--- src/rtl/exec_unit_mc.sv ---
// -----------------------------------------------------------------------------
// exec_unit_mc
//   Small execution unit. It handles single-cycle ALU and branch operations,
//   and a multi-cycle shift-add multiplier. It keeps an NZCV flag register
//   that an operation updates only when it asks to.
//
// Parameters
//   DATA_W        operand / result / multiplier width
//   IMM_W         immediate width (sign-extended to DATA_W; IMM_W < DATA_W)
//
// Ports
//   clk           rising-edge clock
//   rst           synchronous, active-high reset
//   in_valid      operation presented this cycle
//   in_ready      unit can accept (low while a multiply is running)
//   op            000 MOV, 001 ADD, 010 SUB, 011 NOT, 100 CLR, 101 MUL,
//                 110 BR, 111 reserved
//   use_imm       operand B = sext(imm) instead of src_b
//   set_flags     commit NZCV from this operation
//   src_a, src_b  register operands
//   imm           signed immediate
//   cond          branch condition for BR
//   out_valid     one-cycle completion pulse
//   result        operation result
//   write_en      result is to be written back
//   branch_taken  BR condition evaluated true
//   flags_out     NZCV register (N=3, Z=2, C=1, V=0)
// -----------------------------------------------------------------------------
module exec_unit_mc #(
  parameter int DATA_W = 32,
  parameter int IMM_W  = 16
) (
  input  logic              clk,
  input  logic              rst,
  input  logic              in_valid,
  output logic              in_ready,
  input  logic [2:0]        op,
  input  logic              use_imm,
  input  logic              set_flags,
  input  logic [DATA_W-1:0] src_a,
  input  logic [DATA_W-1:0] src_b,
  input  logic [IMM_W-1:0]  imm,
  input  logic [3:0]        cond,
  output logic              out_valid,
  output logic [DATA_W-1:0] result,
  output logic              write_en,
  output logic              branch_taken,
  output logic [3:0]        flags_out
);

  localparam int CNT_W = $clog2(DATA_W + 1);
  localparam int MSB   = DATA_W - 1;

  typedef enum logic [2:0] {
    OP_MOV = 3'b000,
    OP_ADD = 3'b001,
    OP_SUB = 3'b010,
    OP_NOT = 3'b011,
    OP_CLR = 3'b100,
    OP_MUL = 3'b101,
    OP_BR  = 3'b110,
    OP_RSV = 3'b111
  } op_t;

  typedef enum logic {
    S_IDLE,
    S_RUN
  } state_t;

  state_t              state;
  logic [CNT_W-1:0]    count;
  logic [3:0]          nzcv;
  logic [DATA_W-1:0]   mul_a;    // multiplicand, shifts left each step
  logic [DATA_W-1:0]   mul_b;    // multiplier, shifts right each step
  logic [DATA_W-1:0]   mul_acc;
  logic                mul_sf;   // set_flags captured at MUL accept

  op_t                 op_dec;
  logic [DATA_W-1:0]   operand_b;
  logic [DATA_W:0]     add_full;
  logic [DATA_W:0]     sub_full;
  logic [DATA_W-1:0]   alu_result;
  logic                alu_we;
  logic                alu_flags_ok; // op defines flags (not BR / reserved)
  logic [3:0]          alu_flags;
  logic                br_taken;
  logic [DATA_W-1:0]   mul_partial;

  assign op_dec    = op_t'(op);
  assign operand_b = use_imm ? {{(DATA_W-IMM_W){imm[IMM_W-1]}}, imm} : src_b;
  assign add_full  = {1'b0, src_a} + {1'b0, operand_b};
  assign sub_full  = {1'b0, src_a} - {1'b0, operand_b};

  // Accept only happens in IDLE; the multiplier owns the unit while running.
  assign in_ready  = (state == S_IDLE);
  assign flags_out = nzcv;

  // One shift-add partial-product step.
  assign mul_partial = mul_acc + (mul_b[0] ? mul_a : '0);

  // Branch condition against the committed NZCV register.
  always_comb begin
    br_taken = 1'b0;
    case (cond)
      4'b0000: br_taken =  nzcv[2];
      4'b0001: br_taken = ~nzcv[2];
      4'b0010: br_taken =  nzcv[1];
      4'b0011: br_taken = ~nzcv[1];
      4'b0100: br_taken =  nzcv[3];
      4'b0101: br_taken = ~nzcv[3];
      4'b0110: br_taken =  nzcv[0];
      4'b0111: br_taken = ~nzcv[0];
      4'b1110: br_taken =  1'b1;
      default: br_taken =  1'b0;
    endcase
  end

  // Single-cycle datapath.
  // NOTE: every output of this block is given a default first, so no path
  // through the case leaves a value unassigned and no latch is inferred.
  always_comb begin
    alu_result   = '0;
    alu_we       = 1'b0;
    alu_flags_ok = 1'b0;
    alu_flags    = 4'b0000;
    case (op_dec)
      OP_MOV: begin
        alu_result   = operand_b;
        alu_we       = 1'b1;
        alu_flags_ok = 1'b1;
      end
      OP_ADD: begin
        alu_result   = add_full[MSB:0];
        alu_we       = 1'b1;
        alu_flags_ok = 1'b1;
        alu_flags[1] = add_full[DATA_W];
        alu_flags[0] = (src_a[MSB] == operand_b[MSB]) &&
                       (add_full[MSB] != src_a[MSB]);
      end
      OP_SUB: begin
        alu_result   = sub_full[MSB:0];
        alu_we       = 1'b1;
        alu_flags_ok = 1'b1;
        // Carry is the inverse of the borrow out of the top bit.
        alu_flags[1] = ~sub_full[DATA_W];
        alu_flags[0] = (src_a[MSB] != operand_b[MSB]) &&
                       (sub_full[MSB] != src_a[MSB]);
      end
      OP_NOT: begin
        alu_result   = ~src_a;
        alu_we       = 1'b1;
        alu_flags_ok = 1'b1;
      end
      OP_CLR: begin
        alu_result   = '0;
        alu_we       = 1'b1;
        alu_flags_ok = 1'b1;
      end
      default: begin
        // BR, reserved (MUL never completes through this path).
        alu_result   = '0;
      end
    endcase
    alu_flags[3] = alu_result[MSB];
    alu_flags[2] = (alu_result == '0);
  end

  // Control FSM with registered outputs.
  // NOTE: sequential state uses non-blocking assignments only, so every
  // register samples the pre-edge values regardless of statement order.
  always_ff @(posedge clk) begin
    if (rst) begin
      // NOTE: the multiplier datapath is cleared as well, so an aborted
      // multiply leaves no stale operands behind.
      state        <= S_IDLE;
      count        <= '0;
      nzcv         <= 4'b0000;
      out_valid    <= 1'b0;
      write_en     <= 1'b0;
      branch_taken <= 1'b0;
      result       <= '0;
      mul_a        <= '0;
      mul_b        <= '0;
      mul_acc      <= '0;
      mul_sf       <= 1'b0;
    end else begin
      out_valid    <= 1'b0;
      write_en     <= 1'b0;
      branch_taken <= 1'b0;
      case (state)
        S_IDLE: begin
          if (in_valid) begin
            if (op_dec == OP_MUL) begin
              mul_a   <= src_a;
              mul_b   <= operand_b;
              mul_acc <= '0;
              mul_sf  <= set_flags;
              count   <= CNT_W'(DATA_W);
              state   <= S_RUN;
            end else begin
              out_valid    <= 1'b1;
              result       <= alu_result;
              write_en     <= alu_we;
              branch_taken <= (op_dec == OP_BR) && br_taken;
              if (set_flags && alu_flags_ok) nzcv <= alu_flags;
            end
          end
        end
        S_RUN: begin
          // Fixed DATA_W steps; no early exit on zero operands.
          mul_acc <= mul_partial;
          mul_a   <= mul_a << 1;
          mul_b   <= mul_b >> 1;
          count   <= count - CNT_W'(1);
          if (count == CNT_W'(1)) begin
            result    <= mul_partial;
            out_valid <= 1'b1;
            write_en  <= 1'b1;
            state     <= S_IDLE;
            if (mul_sf) nzcv <= {mul_partial[MSB], (mul_partial == '0), 2'b00};
          end
        end
        default: state <= S_IDLE;
      endcase
    end
  end

endmodule
--- config.mk ---
export PLATFORM = ihp-sg13g2
export DESIGN_NAME = exec_unit_mc
export DESIGN_NICKNAME = d
export VERILOG_FILES = /design/src/rtl/exec_unit_mc.sv
export SDC_FILE = /design/constraint.sdc
export NUM_CORES = 1
export LEC_CHECK = 0
export BUFFER_PORTS_ARGS = -buffer_cell sg13g2_buf_2
export CORE_ASPECT_RATIO = 2
export CORE_MARGIN = 22
export CORE_UTILIZATION = 64
export CTS_CLUSTER_SIZE = 4
export DETAILED_ROUTE_END_ITERATION = 8
export PLACE_DENSITY = 0.84
export SLEW_MARGIN = 10
export SYNTH_ARGS = -nofsm -noshare
export SYNTH_HDL_FRONTEND = slang
export SYNTH_SLANG_ARGS = --single-unit
export TNS_END_PERCENT = 10
--- constraint.sdc ---
create_clock -name clk -period 4.6 [get_ports clk]
set_clock_uncertainty 0.2 [all_clocks]
set_input_delay 0.69 -clock clk [delete_from_list [all_inputs] [get_ports clk]]
set_output_delay 0.69 -clock clk [all_outputs]
set_load 0.02 [all_outputs]
== Yosys cells after proc, flatten, opt, wreduce, memory -nomap -nowiden ==
Cells that the tools add are included.
Cells by class
  $add $sub $neg: 4
  multiply operators: 0
  div/mod/pow operators: 0
  magnitude comparators: 0
  equal/unequal tests: 25
  shifts and indexed selects: 0
  multiplexer cells: 39
  bitwise gates (word level): 8
  reduce and logical (&&, ||, !) cells: 14
Operators by type and width (count)
  32-bit 2-to-1 mux: 11
  32-bit case mux with 2 select lines: 4
  32-bit case mux with 4 select lines: 1
  32-bit logical NOT: 2
  32-bit by 32-bit adder with 33-bit output: 1
  32-bit by 32-bit subtractor with 33-bit output: 1
  32-bit adder: 1
  32-bit inverter: 1
  4-bit 2-to-1 mux: 5
  4-bit by 3-bit equality test with 1-bit output (second input constant): 4
  6-bit 2-to-1 mux: 2
  6-bit case mux with 2 select lines: 1
  3-bit equality test (second input constant): 3
  1-bit 2-to-1 mux: 9
  1-bit case mux with 9 select lines: 1
  4-bit by 2-bit equality test with 1-bit output (second input constant): 2
  2-bit by 1-bit != test with 1-bit output (second input constant): 4
  4-bit case mux with 2 select lines: 1
  1-bit inverter: 7
  3-bit by 2-bit equality test with 1-bit output (second input constant): 2
  6-bit by 1-bit equality test with 1-bit output (second input constant): 1
  1-bit case mux with 2 select lines: 3
  3-bit AND reduction: 2
  6-bit by 1-bit subtractor with 6-bit output (second input constant): 1
  14 further kinds: 20
Word-level totals
  bits in registers: 143
  latch bits: 0
  memory bits (writable): 0
  bits in read-only memories: 0
  input port bits: 92
  output and inout port bits: 40
  word-level logic and storage cells: 101
  memories kept: 0

== Longest topological paths before layout ==
Gate-level depths: netlist (run 1).
  depth after elaboration: 9
  mapped depth: 25
  mapped depth without buffers: 17

== Worst setup path after synthesis (run 1) ==
Ideal clock, no wire load.
  path kind: input-to-reg
  from: in use_imm
  to: reg nzcv[2], in the netlist flags_out[2]
  setup time: 0.119 ns
  arrival: 3.165 ns
  required time: 4.281 ns
  path slack: 1.116 ns
  cell stages on the path: 23
  path buffers: 6
  cell sequence: buf_16 > buf_16 > mux2_1 > buf_2 > nand2_1 > a21o_1 > a21o_1 > buf_4 > a221oi_1 > buf_4 > a21o_1 > buf_4 > nand2_1 > a21oi_1 > mux2_1 > and4_1 > nand4_1 > nor4_1 > nand4_1 > nor4_1 > nand3_1 > o21ai_1 > nand2b_1
Between the ends
  word-level cells in the longest chain between the ends: 8
  elaborated cells between the ends (all ways): 9
  those cells by class: add/sub: 2; mux: 6; reduce/logical: 1
Ends and longest elaborated chain
  start, declared: line 38  | input logic use_imm,
  32-bit 2-to-1 mux (*): line 90  | assign operand_b = use_imm ? {{(DATA_W-IMM_W){imm[IMM_W-1]}}, imm} : src_b;
  32-bit by 32-bit subtractor with 33-bit output or 32-bit by 32-bit adder with 33-bit output (tied branches): line 92, 91
  32-bit case mux with 4 select lines (*): line 126  | case (op_dec)
  32-bit logical NOT (*): line 165  | alu_flags[2] = (alu_result == '0);
  4-bit 2-to-1 mux (*): line 205  | if (set_flags && alu_flags_ok) nzcv <= alu_flags;
  4-bit 2-to-1 mux (*): line 193  | if (op_dec == OP_MUL) begin
  4-bit 2-to-1 mux (*): line 192  | if (in_valid) begin
  4-bit case mux with 2 select lines (*): line 190  | case (state)
  end signal, assigned: line 205
  end signal, assigned: line 220  | if (mul_sf) nzcv <= {mul_partial[MSB], (mul_partial == '0), 2'b00};
  end, declared: line 72  | logic [3:0] nzcv;
Every way passes the cells marked *; elsewhere a longest branch is shown, timed or not. The select of a mux whose other input is x is not followed.
A chain may end at the register's enable or synchronous reset.

== Worst setup path in the final report (run 1) ==
Same ends and word-level chain as after synthesis.

==> impl_metrics.csv, run 1 <==
group,metric,value,unit
run_status,run_status,"finished with violations",
run_status,violations,"max-fanout violations",
floorplan,design.portCount,132,
drt,routedWlPerCell,29.3,um
power,peakVddDrop,12800,uV
floorplan,placeableCoreArea,0.0459,sq mm
global_route,grt_util_all_layers,0.156,
timing,fmaxAchievable,234,MHz
floorplan,rows,80,
drt,drt_first_iter_violations,2213,
critical_path,critPathMaxFanout,8,
timing,fin_crit_sh,0.929,
timing,timing.max_slew.rel_slack,0.783,
placement,place.port_buffers,131,
floorplan,tap-cell-count,0,
layout,antenna_cells_inserted,0,
logic_synthesis,count_of_distinct_cell_types_in_the_synthesized_netlist,39,
layout,design.final.nets,2856,
global_route,initial_antenna_violation_count,0,
floorplan,die_height,348,um
timing,worst_slack_on_hold_paths,0.0925,ns
floorplan,floorplan.die_area,0.0683,sq mm
placement,hpwlAfterDp,65.7,mm
clock_network,tritoncts_num_sinks,143,
drt,antenna_violating_nets_left,0,
logic_synthesis,ys_top_cells_by_area,"dfrbpq_1 (24%), a21oi_1 (10%), nand2_1 (7.6%)",
power,power_density,144,mW/mm^2
layout,layout.filler_cells,2360,
timing,finalMaxSlewViolations,0,
critical_path,cell_by_cell_trace_of_the_critical_path,"buf_2 -> buf_8 -> buf_1 -> buf_1 -> buf_2 -> and2_1 -> a21oi_1 -> nor2_1 -> nor4_1 -> a221oi_1 -> and3_1 -> nor3_1 -> buf_2 -> or2_1 -> nand3_1 -> a221oi_1 -> nand3_1 -> nor4_1 -> nand4_1 -> nor4_1 -> nand3_1 -> o21ai_1 -> nand2b_1",
clock_network,cts.clk_slew.worst_paths,0.02,ns
critical_path,slowest_delay,0.34,ns
timing,final-hold-violation-count,0,
critical_path,worstPathArrival,4.26,ns
clock_network,hold_buffers,0,
layout,syn_to_final_growth,11.1,%
drt,metal3_length,28.3,mm
logic_synthesis,synth.cell_area,0.0296,sq mm
logic_synthesis,ys_seq_area_frac,0.236,
clock_network,cts.htree.levels,5,
global_route,first_global_vias,17300,
hold_path,worst_hold_path_type,"flop to flop",
timing,timing.final.crit_period,4.27,ns
job,drv.max_cap_violation_count,0,
drt,metal4_length,14.5,mm
logic_synthesis,synth_seq_cells,143,
logic_synthesis,syn_inst,2533,
clock_network,clock_latency,0.31,ns
timing,fanout_violations,1,
global_route,global_route_wire_length_before_repair,123,mm
critical_path,crit_slowest_cell,"a221oi_1",
drt,num_vias,19800,
logic_synthesis,flip_flop_cell_with_the_highest_count_after_synthesis,"dfrbpq_1",
floorplan,die-width,196,um
layout,drive_above_1_share,0.0756,
critical_path,setup.worst_path.start_class,"primary input",
critical_path,endpoint_kind,"flop",
logic_synthesis,synthTopCellsByCount,"a21oi_1 (341), nand2_1 (311), nor2_1 (311)",
drt,route.detailed.drc,0,
clock_network,ctsRootBufferMaster,"buf_16",
timing,final.setup.tns,0,ns
global_route,maximum_number_of_pins_on_one_net_before_global_route_repair,17,
logic_synthesis,most_repeated_cell_in_the_gate_level_netlist_after_synthesis,"a21oi_1",
logic_synthesis,synth_largest_type_area_fraction,0.236,
floorplan,floorplan.initialDensity,0.646,
drt,drt-pass1-iter-count,6,
timing,setup_violations,0,
clock_network,resized_after_cts,0,
global_route,grt_remaining_overflow,0,
placement,globalplace.congestion,0.579,
drt,routed_wl,81.4,mm
clock_network,clk_path_buf_depth,3,
power,power.static_leakage,971,nW
drt,detail_route.wirelength.metal2,38.5,mm
logic_synthesis,post_synthesis_area_per_instance,11.7,sq um
clock_network,cts_made_buffers,49,
critical_path,crit_required,4.59,ns
logic_synthesis,netlist.top_cell.by_area,"dfrbpq_1",
clock_network,cts_tree,"built",
logic_synthesis,yosysWarnings,1,
timing,worstMarginPinSlew,0.545,ns
drt,detail_route.vias_per_cell,7.12,
critical_path,worstSetupPathType,"primary input to flop",
timing,rsz0062_at_grt,"no",
clock_network,cts_post_setup_buffers_inserted,0,
-- path summary, 6_finish.rpt --
path,from,end,slack [ns],cells after the start
setup / recovery,use_imm,flags_out[2],0.33,23
hold / removal,result[24],result[24],0.09,2
setup reg to reg,mul_b[0],flags_out[2],0.88,18
hold reg to reg,result[24],result[24],0.09,2
-- cells in the final DEF (no fill, tap or decap), types with 84 or more instances in the layout --
cell / n
a21oi_1: 341
and2_1: 95
buf_1: 232
buf_2: 136
dfrbpq_1: 143
inv_1: 87
nand2_1: 311
nor2_1: 311
nor3_1: 84
o21ai_1: 193
tiehi: 143
-- per-layer routing --
| layer | global-route usage | share of wire |
|---|---|---|
| Metal5 | 0 | 0.0010 |
| Metal4 | 0.0433 | 0.18 |
| Metal3 | 0.183 | 0.35 |
| Metal2 | 0.434 | 0.47 |
-- cell families after synthesis --
| logic type | Yosys count | share of synthesized area |
|---|---|---|
| other | 1 | 0.000245 |
| multiplexers | 56 | 0.0397 |
| flip-flops | 143 | 0.236 |
| AO/OA/AOI/OAI | 721 | 0.243 |
| AND/OR/NAND/NOR | 1105 | 0.316 |
| buffers and inverters | 406 | 0.115 |
| XOR/XNOR | 101 | 0.0495 |
-- flip-flops by register name, indices dropped and copies added, names as in the netlist --
register and count:
branch_taken 1, mul_a 32, mul_acc 32, mul_sf 1, out_valid 1, result 32, flags_out 4, write_en 1
count 6, state 1, mul_b 32
-- worst max-delay path, delay by kind of cell --
family / cells / cell delay (ns)
AO/OA/AOI/OAI: 4 / 0.85
AND/OR/NAND/NOR: 13 / 1.88
buffers and inverters: 6 / 0.86
-- report_power, final --
group / total (mW) / internal (mW) / switching, mW
sequential: 1.77 / 1.75 / 0.0246
clock: 2.13 / 1.55 / 0.579
combinational: 0.840 / 0.297 / 0.543
-- cell type report --
cell class	count	area (sq um)	share of cell area
Clock buffer	49	2220	0.0675
Clock inverter	15	81.6	0.00248
Inverter	74	406	0.0123
Multi-Input combinational cell	1983	19200	0.584
Sequential cell	143	7010	0.213
Tie cell	143	1040	0.0315
Timing Repair Buffer	370	2960	0.0897
-- stage by stage --
stage | cell area (sq um) | power (mW) | setup WS (ns) | util | instances
CTS | 32900 | 4.72 | 0.433 | 0.718 | 2777
finish | 32900 | 4.74 | 0.325 | 0.718 | 2777
global placement | 30600 | 2.57 | 0.195 | 0.668 | 2713
global route | 32900 | 4.89 | 0.179 | 0.718 | 2777
detailed placement | 30600 | 2.59 | 0.118 | 0.668 | 2713
floorplan | 30700 | 2.39 | 1.12 | - | 2675
Power figures use the tool's default switching activity.
==> run 2, diff against run 1 <==
ABC_AREA = 1   (was unset)
CORE_UTILIZATION = 36   (was 64)
HOLD_SLACK_MARGIN = 0.05   (was unset)
PLACE_DENSITY = unset   (was 0.84)
==> run 2 against run 1 <==
The flow still finishes with violations (max-fanout violations). Highest routed layer unchanged. Clock power barely moved. Sequential cell count stayed put. Utilization shrank 28 points. Die area rose by 27%. Wire length is 34% lower. Fmax up 4.5%. Register-to-register slack worse by 0.13 ns. Critical path type unchanged. Worst hold slack lost 0.0089 ns.
==> impl_metrics.csv, run 2 <==
group,metric,value,unit
clock_network,resized_after_cts,0,
timing,finalMaxSlewViolations,0,
placement,place.port_buffers,131,
clock_network,cts_made_buffers,49,
floorplan,design.portCount,132,
power,peakVddDrop,9380,uV
drt,routed_wl,54.1,mm
hold_path,worst_hold_path_type,"flop to flop",
drt,drt-pass1-iter-count,5,
floorplan,die-width,220,um
drt,num_vias,13100,
hold_path,hold_path_startpoint,"mul_b[1]",
logic_synthesis,count_of_distinct_cell_types_in_the_synthesized_netlist,34,
global_route,grt_util_all_layers,0.0829,
run_status,run_status,"finished with violations",
critical_path,regToRegStartpoint,"mul_b[0]",
clock_network,cts.clk_slew.worst_paths,0.02,ns
layout,syn_to_final_growth,19.2,%
clock_network,clock_latency,0.30,ns
global_route,initial_antenna_violation_count,0,
power,sequentialPowerShare,0.402,
critical_path,timing.critical_path.from,"use_imm",
floorplan,floorplan.initialDensity,0.365,
power,power.static_leakage,2260,nW
hold_path,worst_hold_path.num_cells,2,
clock_network,ctsRootBufferMaster,"buf_16",
critical_path,reg2reg_slack,0.75,ns
layout,post_layout_nonfiller_instances,2293,
layout,drive_above_1_share,0.136,
critical_path,crit_required,4.58,ns
timing,setup_violations,0,
job,drv.max_cap_violation_count,0,
clock_network,clk_path_buf_depth,3,
critical_path,slowest_delay,0.17,ns
logic_synthesis,netlist.top_cell.by_area,"dfrbpq_1",
logic_synthesis,post_synthesis_area_per_instance,11.5,sq um
timing,final.setup.tns,0,ns
power,netSwitchingFraction,0.211,
power,part_of_the_power_in_combinational_logic,0.125,
power,power_density,167,mW/mm^2
run_status,violations,"max-fanout violations",
timing,fanout_violations,1,
drt,routedWlPerCell,23.6,um
layout,design.final.nets,2372,
placement,globalplace.congestion,0.518,
layout,mostFrequentLayoutCell,"a21oi_1",
critical_path,worstSetupPathType,"primary input to flop",
placement,hpwlAfterDp,45.5,mm
logic_synthesis,ys_seq_area_frac,0.315,
timing,fmaxAchievable,244,MHz
global_route,maximum_number_of_pins_on_one_net_before_global_route_repair,17,
timing,final-hold-violation-count,0,
placement,numPlacedInstances,2229,
drt,antenna_violating_nets_left,0,
critical_path,critical_path.most_common_cell,"nand2_2",
drt,detail_route.wirelength.metal2,29.1,mm
power,power_frac_clock,0.473,
clock_network,tritoncts_num_sinks,143,
floorplan,floorplan.die_area,0.0869,sq mm
floorplan,placeableCoreArea,0.0609,sq mm
power,power.internal,3.50,mW
critical_path,critPathMaxFanout,7,
logic_synthesis,syn_inst,1935,
critical_path,r2r_end,"flags_out[2]",
logic_synthesis,yosysWarnings,1,
critical_path,endpoint_kind,"flop",
floorplan,tap-cell-count,0,
layout,layout.core_utilization,0.435,
global_route,grt_remaining_overflow,0,
clock_network,hold_buffers,0,
logic_synthesis,most_repeated_cell_in_the_gate_level_netlist_after_synthesis,"a21oi_1",
timing,rsz0062_at_grt,"no",
logic_synthesis,ys_top_cells_by_area,"dfrbpq_1 (32%), a21oi_1 (13%), nand2_1 (9.6%)",
clock_network,cts_tree,"built",
layout,antenna_cells_inserted,0,
floorplan,die_height,395,um
drt,drt_first_iter_violations,763,
critical_path,worstPathArrival,4.07,ns
clock_network,cts.htree.levels,5,
timing,timing.final.crit_period,4.09,ns
logic_synthesis,synth_largest_type_area_fraction,0.315,
drt,metal3_length,22.1,mm
layout,stdcell_area,0.0265,sq mm
logic_synthesis,synth_seq_cells,143,
drt,route.detailed.drc,0,
global_route,global_route_wire_length_before_repair,83.3,mm
critical_path,setup.worst_path.start_class,"primary input",
placement,pre_cts_ws,0.232,ns
timing,final_critical_path_setup_slack,0.508,ns
logic_synthesis,synth.cell_area,0.0222,sq mm
clock_network,cts_post_setup_buffers_inserted,0,
critical_path,crit_slowest_cell,"nor2b_1",
timing,worstMarginPinSlew,0.372,ns
floorplan,rows,92,
timing,timing.max_slew.rel_slack,0.852,
drt,detail_route.vias_per_cell,5.73,
critical_path,reg2reg_depth,37,
drt,metal4_length,2.94,mm
global_route,first_global_vias,12500,
power,p_sw,935,uW
logic_synthesis,synthTopCellsByCount,"a21oi_1 (330), nand2_1 (295), nor2_1 (248)",
timing,fin_crit_sh,0.890,
placement,area_of_placed_instances,0.0242,sq mm
hold_path,timing.hold.worst_endpoint,"mul_b[1]",
layout,most-common-layout-cells,"a21oi_1 (330), nand2_1 (295), nor2_1 (248)",
logic_synthesis,flip_flop_cell_with_the_highest_count_after_synthesis,"dfrbpq_1",
## run 2: area by class of cell
| class | count | area, sq um |
|---|---|---|
| Timing Repair Buffer | 253 | 2070 |
| Inverter | 252 | 1450 |
| Clock inverter | 15 | 81.6 |
| Multi-Input combinational cell | 1438 | 12600 |
| Tie cell | 143 | 1040 |
| Sequential cell | 143 | 7010 |
| Clock buffer | 49 | 2220 |
| Fill cell | 3973 | 34400 |
## run 2: through the flow
step                      power (mW)  hold WS (ns)
after floorplan                 2.19        0.0651
after global placement          2.34        0.0765
after detailed placement        2.35        0.0784
after CTS                       4.45        0.0847
after global routing            4.60         0.110
final                           4.44        0.0836
## run 2: how the worst max path moves through the flow
stage	slack (ns)	cells past startpoint	to
2_1_floorplan	1.03	43	flags_out[2]
3_3_place_gp	0.30	43	flags_out[2]
3_5_place_dp	0.23	46	flags_out[2]
4_1_cts	0.57	46	flags_out[2]
5_1_grt	0.13	46	flags_out[2]
6_report	0.51	46	flags_out[2]
## run 2: logic make-up (layout without fill, tap and decap cells)
kind of cell | count (synthesis) | count (layout) | synth area share
compound gates | 510 | 510 | 0.212
flops | 143 | 143 | 0.315
other cells | 1 | 143 | 0.000327
simple gates | 887 | 887 | 0.329
xor+xnor | 41 | 41 | 0.0268
buf+inv | 353 | 569 | 0.116
## run 2: critical path, delay by kind of cell
kind            cells  cell delay (ns)
xor+xnor            1             0.08
buf+inv             5             0.46
compound gates      1             0.10
simple gates       39             2.74
## run 2: layer usage
layer | track usage | vias up | part of all wire
Metal5 | 0 | - | 0.000074
Metal4 | 0.00305 | 2 | 0.054
Metal2 | 0.222 | 5788 | 0.54
Metal1 | - | 6929 | -
Metal3 | 0.119 | 420 | 0.41
## run 2: power groups by stage
stage / Combinational, mW / Sequential (mW) / Clock [mW]
CTS: 0.554 / 1.79 / 2.11
detailed placement: 0.551 / 1.80 / 0
floorplan: 0.387 / 1.80 / 0
global placement: 0.542 / 1.80 / 0
global route: 0.625 / 1.79 / 2.18
finish: 0.555 / 1.78 / 2.10
==> run 3, diff against run 2 <==
ABC_AREA = unset   (was 1)
CELL_PAD_IN_SITES_DETAIL_PLACEMENT = 1   (was unset)
CELL_PAD_IN_SITES_GLOBAL_PLACEMENT = 2   (was unset)
PLACE_DENSITY_LB_ADDON = 0.1   (was unset)
==> run 3 against run 2 <==
The flow still finishes with violations (max-fanout violations). Die area grew 28%. Worst hold slack gained 0.0065 ns. Sequential power is essentially flat. Register-to-register slack lost 0.13 ns. Critical path type unchanged. Critical endpoint unchanged. Largest cell class unchanged.
==> impl_metrics.csv, run 3 (synthesized netlist as in run 1, its figures left out) <==
group,metric,value,unit
critical_path,setup.worst_path.start_class,"primary input",
floorplan,die-width,247,um
floorplan,floorplan.die_area,0.111,sq mm
clock_network,clk_path_buf_depth,3,
critical_path,worstPathArrival,4.36,ns
power,power_density,145,mW/mm^2
critical_path,critical_path.most_common_cell,"o21ai_1",
drt,drt_first_iter_violations,1310,
timing,timing.final.crit_period,4.35,ns
layout,drive_above_1_share,0.0774,
drt,antenna_violating_nets_left,0,
floorplan,placeableCoreArea,0.0819,sq mm
floorplan,die_height,450,um
power,power.static_leakage,2900,nW
drt,num_vias,18700,
hold_path,worst_hold_path_type,"flop to flop",
drt,routedWlPerCell,35.4,um
placement,place.port_buffers,131,
run_status,violations,"max-fanout violations",
timing,fmaxAchievable,230,MHz
drt,route.detailed.drc,0,
clock_network,cts_made_buffers,49,
drt,metal4_length,5.63,mm
timing,setup_violations,0,
global_route,grt_util_all_layers,0.116,
clock_network,ctsRootBufferMaster,"buf_16",
layout,antenna_cells_inserted,0,
clock_network,clock_latency,0.32,ns
critical_path,critPathMaxFanout,8,
layout,design.final.nets,2881,
critical_path,cell_by_cell_trace_of_the_critical_path,"buf_2 -> buf_8 -> inv_2 -> buf_8 -> buf_1 -> buf_1 -> a21oi_1 -> buf_1 -> o21ai_1 -> nand3_1 -> or2_1 -> a21oi_2 -> o21ai_1 -> o21ai_1 -> nand3_1 -> a21oi_1 -> nor2_1 -> xnor2_1 -> a221oi_1 -> nand3_1 -> o21ai_1 -> nand2b_1",
floorplan,design.portCount,132,
global_route,grt_remaining_overflow,0,
drt,routed_wl,99.2,mm
drt,metal3_length,36.1,mm
clock_network,cts_tree,"built",
critical_path,endpoint_kind,"flop",
layout,mostFrequentLayoutCell,"a21oi_1",
timing,fanout_violations,1,
timing,fin_crit_sh,0.946,
timing,worst_slack_on_hold_paths,0.0901,ns
placement,pre_cts_ws,-0.0250,ns
critical_path,reg2reg_depth,19,
global_route,first_global_vias,18500,
global_route,global_route_wire_length_before_repair,145,mm
floorplan,floorplan.initialDensity,0.362,
clock_network,cts.clk_slew.worst_paths,0.02,ns
critical_path,crit_slowest_cell,"nand3_1",
placement,hpwlAfterDp,83.5,mm
critical_path,slowest_delay,0.29,ns
clock_network,cts.htree.levels,5,
critical_path,crit_required,4.60,ns
layout,syn_to_final_growth,11.8,%
power,power,4.80,mW
layout,most-common-layout-cells,"a21oi_1 (341), nand2_1 (311), nor2_1 (311)",
critical_path,r2r_end,"flags_out[2]",
critical_path,regToRegStartpoint,"mul_b[0]",
layout,layout.core_utilization,0.405,
timing,final_critical_path_setup_slack,0.248,ns
power,peakVddDrop,6570,uV
run_status,run_status,"finished with violations",
global_route,initial_antenna_violation_count,0,
timing,timing.max_slew.rel_slack,0.748,
drt,detail_route.wirelength.metal2,57.5,mm
global_route,maximum_number_of_pins_on_one_net_before_global_route_repair,17,
clock_network,tritoncts_num_sinks,143,
timing,finalMaxSlewViolations,0,
drt,detail_route.vias_per_cell,6.67,
critical_path,worstSetupPathType,"primary input to flop",
placement,globalplace.congestion,0.527,
timing,rsz0062_at_grt,"no",
hold_path,timing.hold.worst_endpoint,"result[30]",
floorplan,tap-cell-count,0,
timing,worstMarginPinSlew,0.632,ns
hold_path,hold_path_startpoint,"result[30]",
floorplan,rows,107,
job,drv.max_cap_violation_count,0,
hold_path,worst_hold_path.num_cells,2,
drt,drt-pass1-iter-count,5,
timing,final-hold-violation-count,0,
critical_path,reg2reg_slack,0.62,ns
-- run 3: cell count changes in the layout (fill, tap and decap cells not counted), moves of 33 or more --
| cell | before | now |
|---|---|---|
| buf_1 | 122 | 249 |
| inv_1 | 240 | 87 |
| and2_1 | 2 | 95 |
| o21ai_1 | 146 | 193 |
| nand2_2 | 78 | 4 |
| a221oi_1 | 3 | 49 |
| nor3_1 | 29 | 84 |
| nand4_1 | 3 | 36 |
| xnor2_1 | 30 | 80 |
| nor2b_1 | 58 | 18 |
| a21o_1 | 5 | 65 |
| nor2_1 | 248 | 311 |
| a22oi_1 | 22 | 63 |
| mux2_1 | 0 | 47 |
-- run 3: metrics by stage --
step | area, sq um | TNS, ns | instances
final | 33200 | 0 | 2802
after detailed placement | 30800 | -0.0250 | 2737
after CTS | 33100 | 0 | 2801
after global placement | 30800 | 0 | 2736
after floorplan | 30700 | 0 | 2675
after global routing | 33200 | 0 | 2802
-- run 3: worst max-delay path: cells and delay by family --
| kind | cells | cell delay (ns) |
|---|---|---|
| AND/OR/NAND/NOR | 6 | 0.95 |
| buffers and inverters | 7 | 1.01 |
| AO/OA/AOI/OAI | 8 | 1.47 |
| XOR/XNOR | 1 | 0.23 |
-- run 3: where the power goes --
group,switching [mW],total [mW],internal (mW)
combinational,0.582,0.884,0.302
clock,0.586,2.14,1.55
sequential,0.0239,1.77,1.75
total,1.19,4.80,3.60
-- run 3: worst max-delay path by stage --
stage          startpoint      endpoint  depth (start not counted)
6_report          use_imm  flags_out[2]                         22
5_1_grt           use_imm  flags_out[2]                         22
4_1_cts           use_imm  flags_out[2]                         22
3_5_place_dp      use_imm  flags_out[2]                         22
3_3_place_gp      use_imm  flags_out[2]                         22
2_1_floorplan     use_imm  flags_out[2]                         23
-- run 3: area by class of cell --
| class | count | area (sq um) |
|---|---|---|
| fillers | 6327 | 48800 |
| tie cells | 143 | 1040 |
| repair buffers | 395 | 3170 |
| clock inverters | 15 | 81.6 |
| clock buffers | 49 | 2220 |
| flip-flops and latches | 143 | 7010 |
| inverters | 74 | 406 |
| multi-input cells | 1983 | 19200 |
-- run 3: what timing repair did --
action,4_1_cts,5_1_grt
hold buffers,0,1
hold endpoints to repair,0,1
resized for setup,0,0
setup buffers,0,0
-- run 3: per-layer routing --
| metal | GRT usage | part of all wire |
|---|---|---|
| Metal2 | 0.333 | 0.58 |
| Metal3 | 0.147 | 0.36 |
| Metal4 | 0.00642 | 0.057 |
| Metal5 | 0 | 0.000030 |
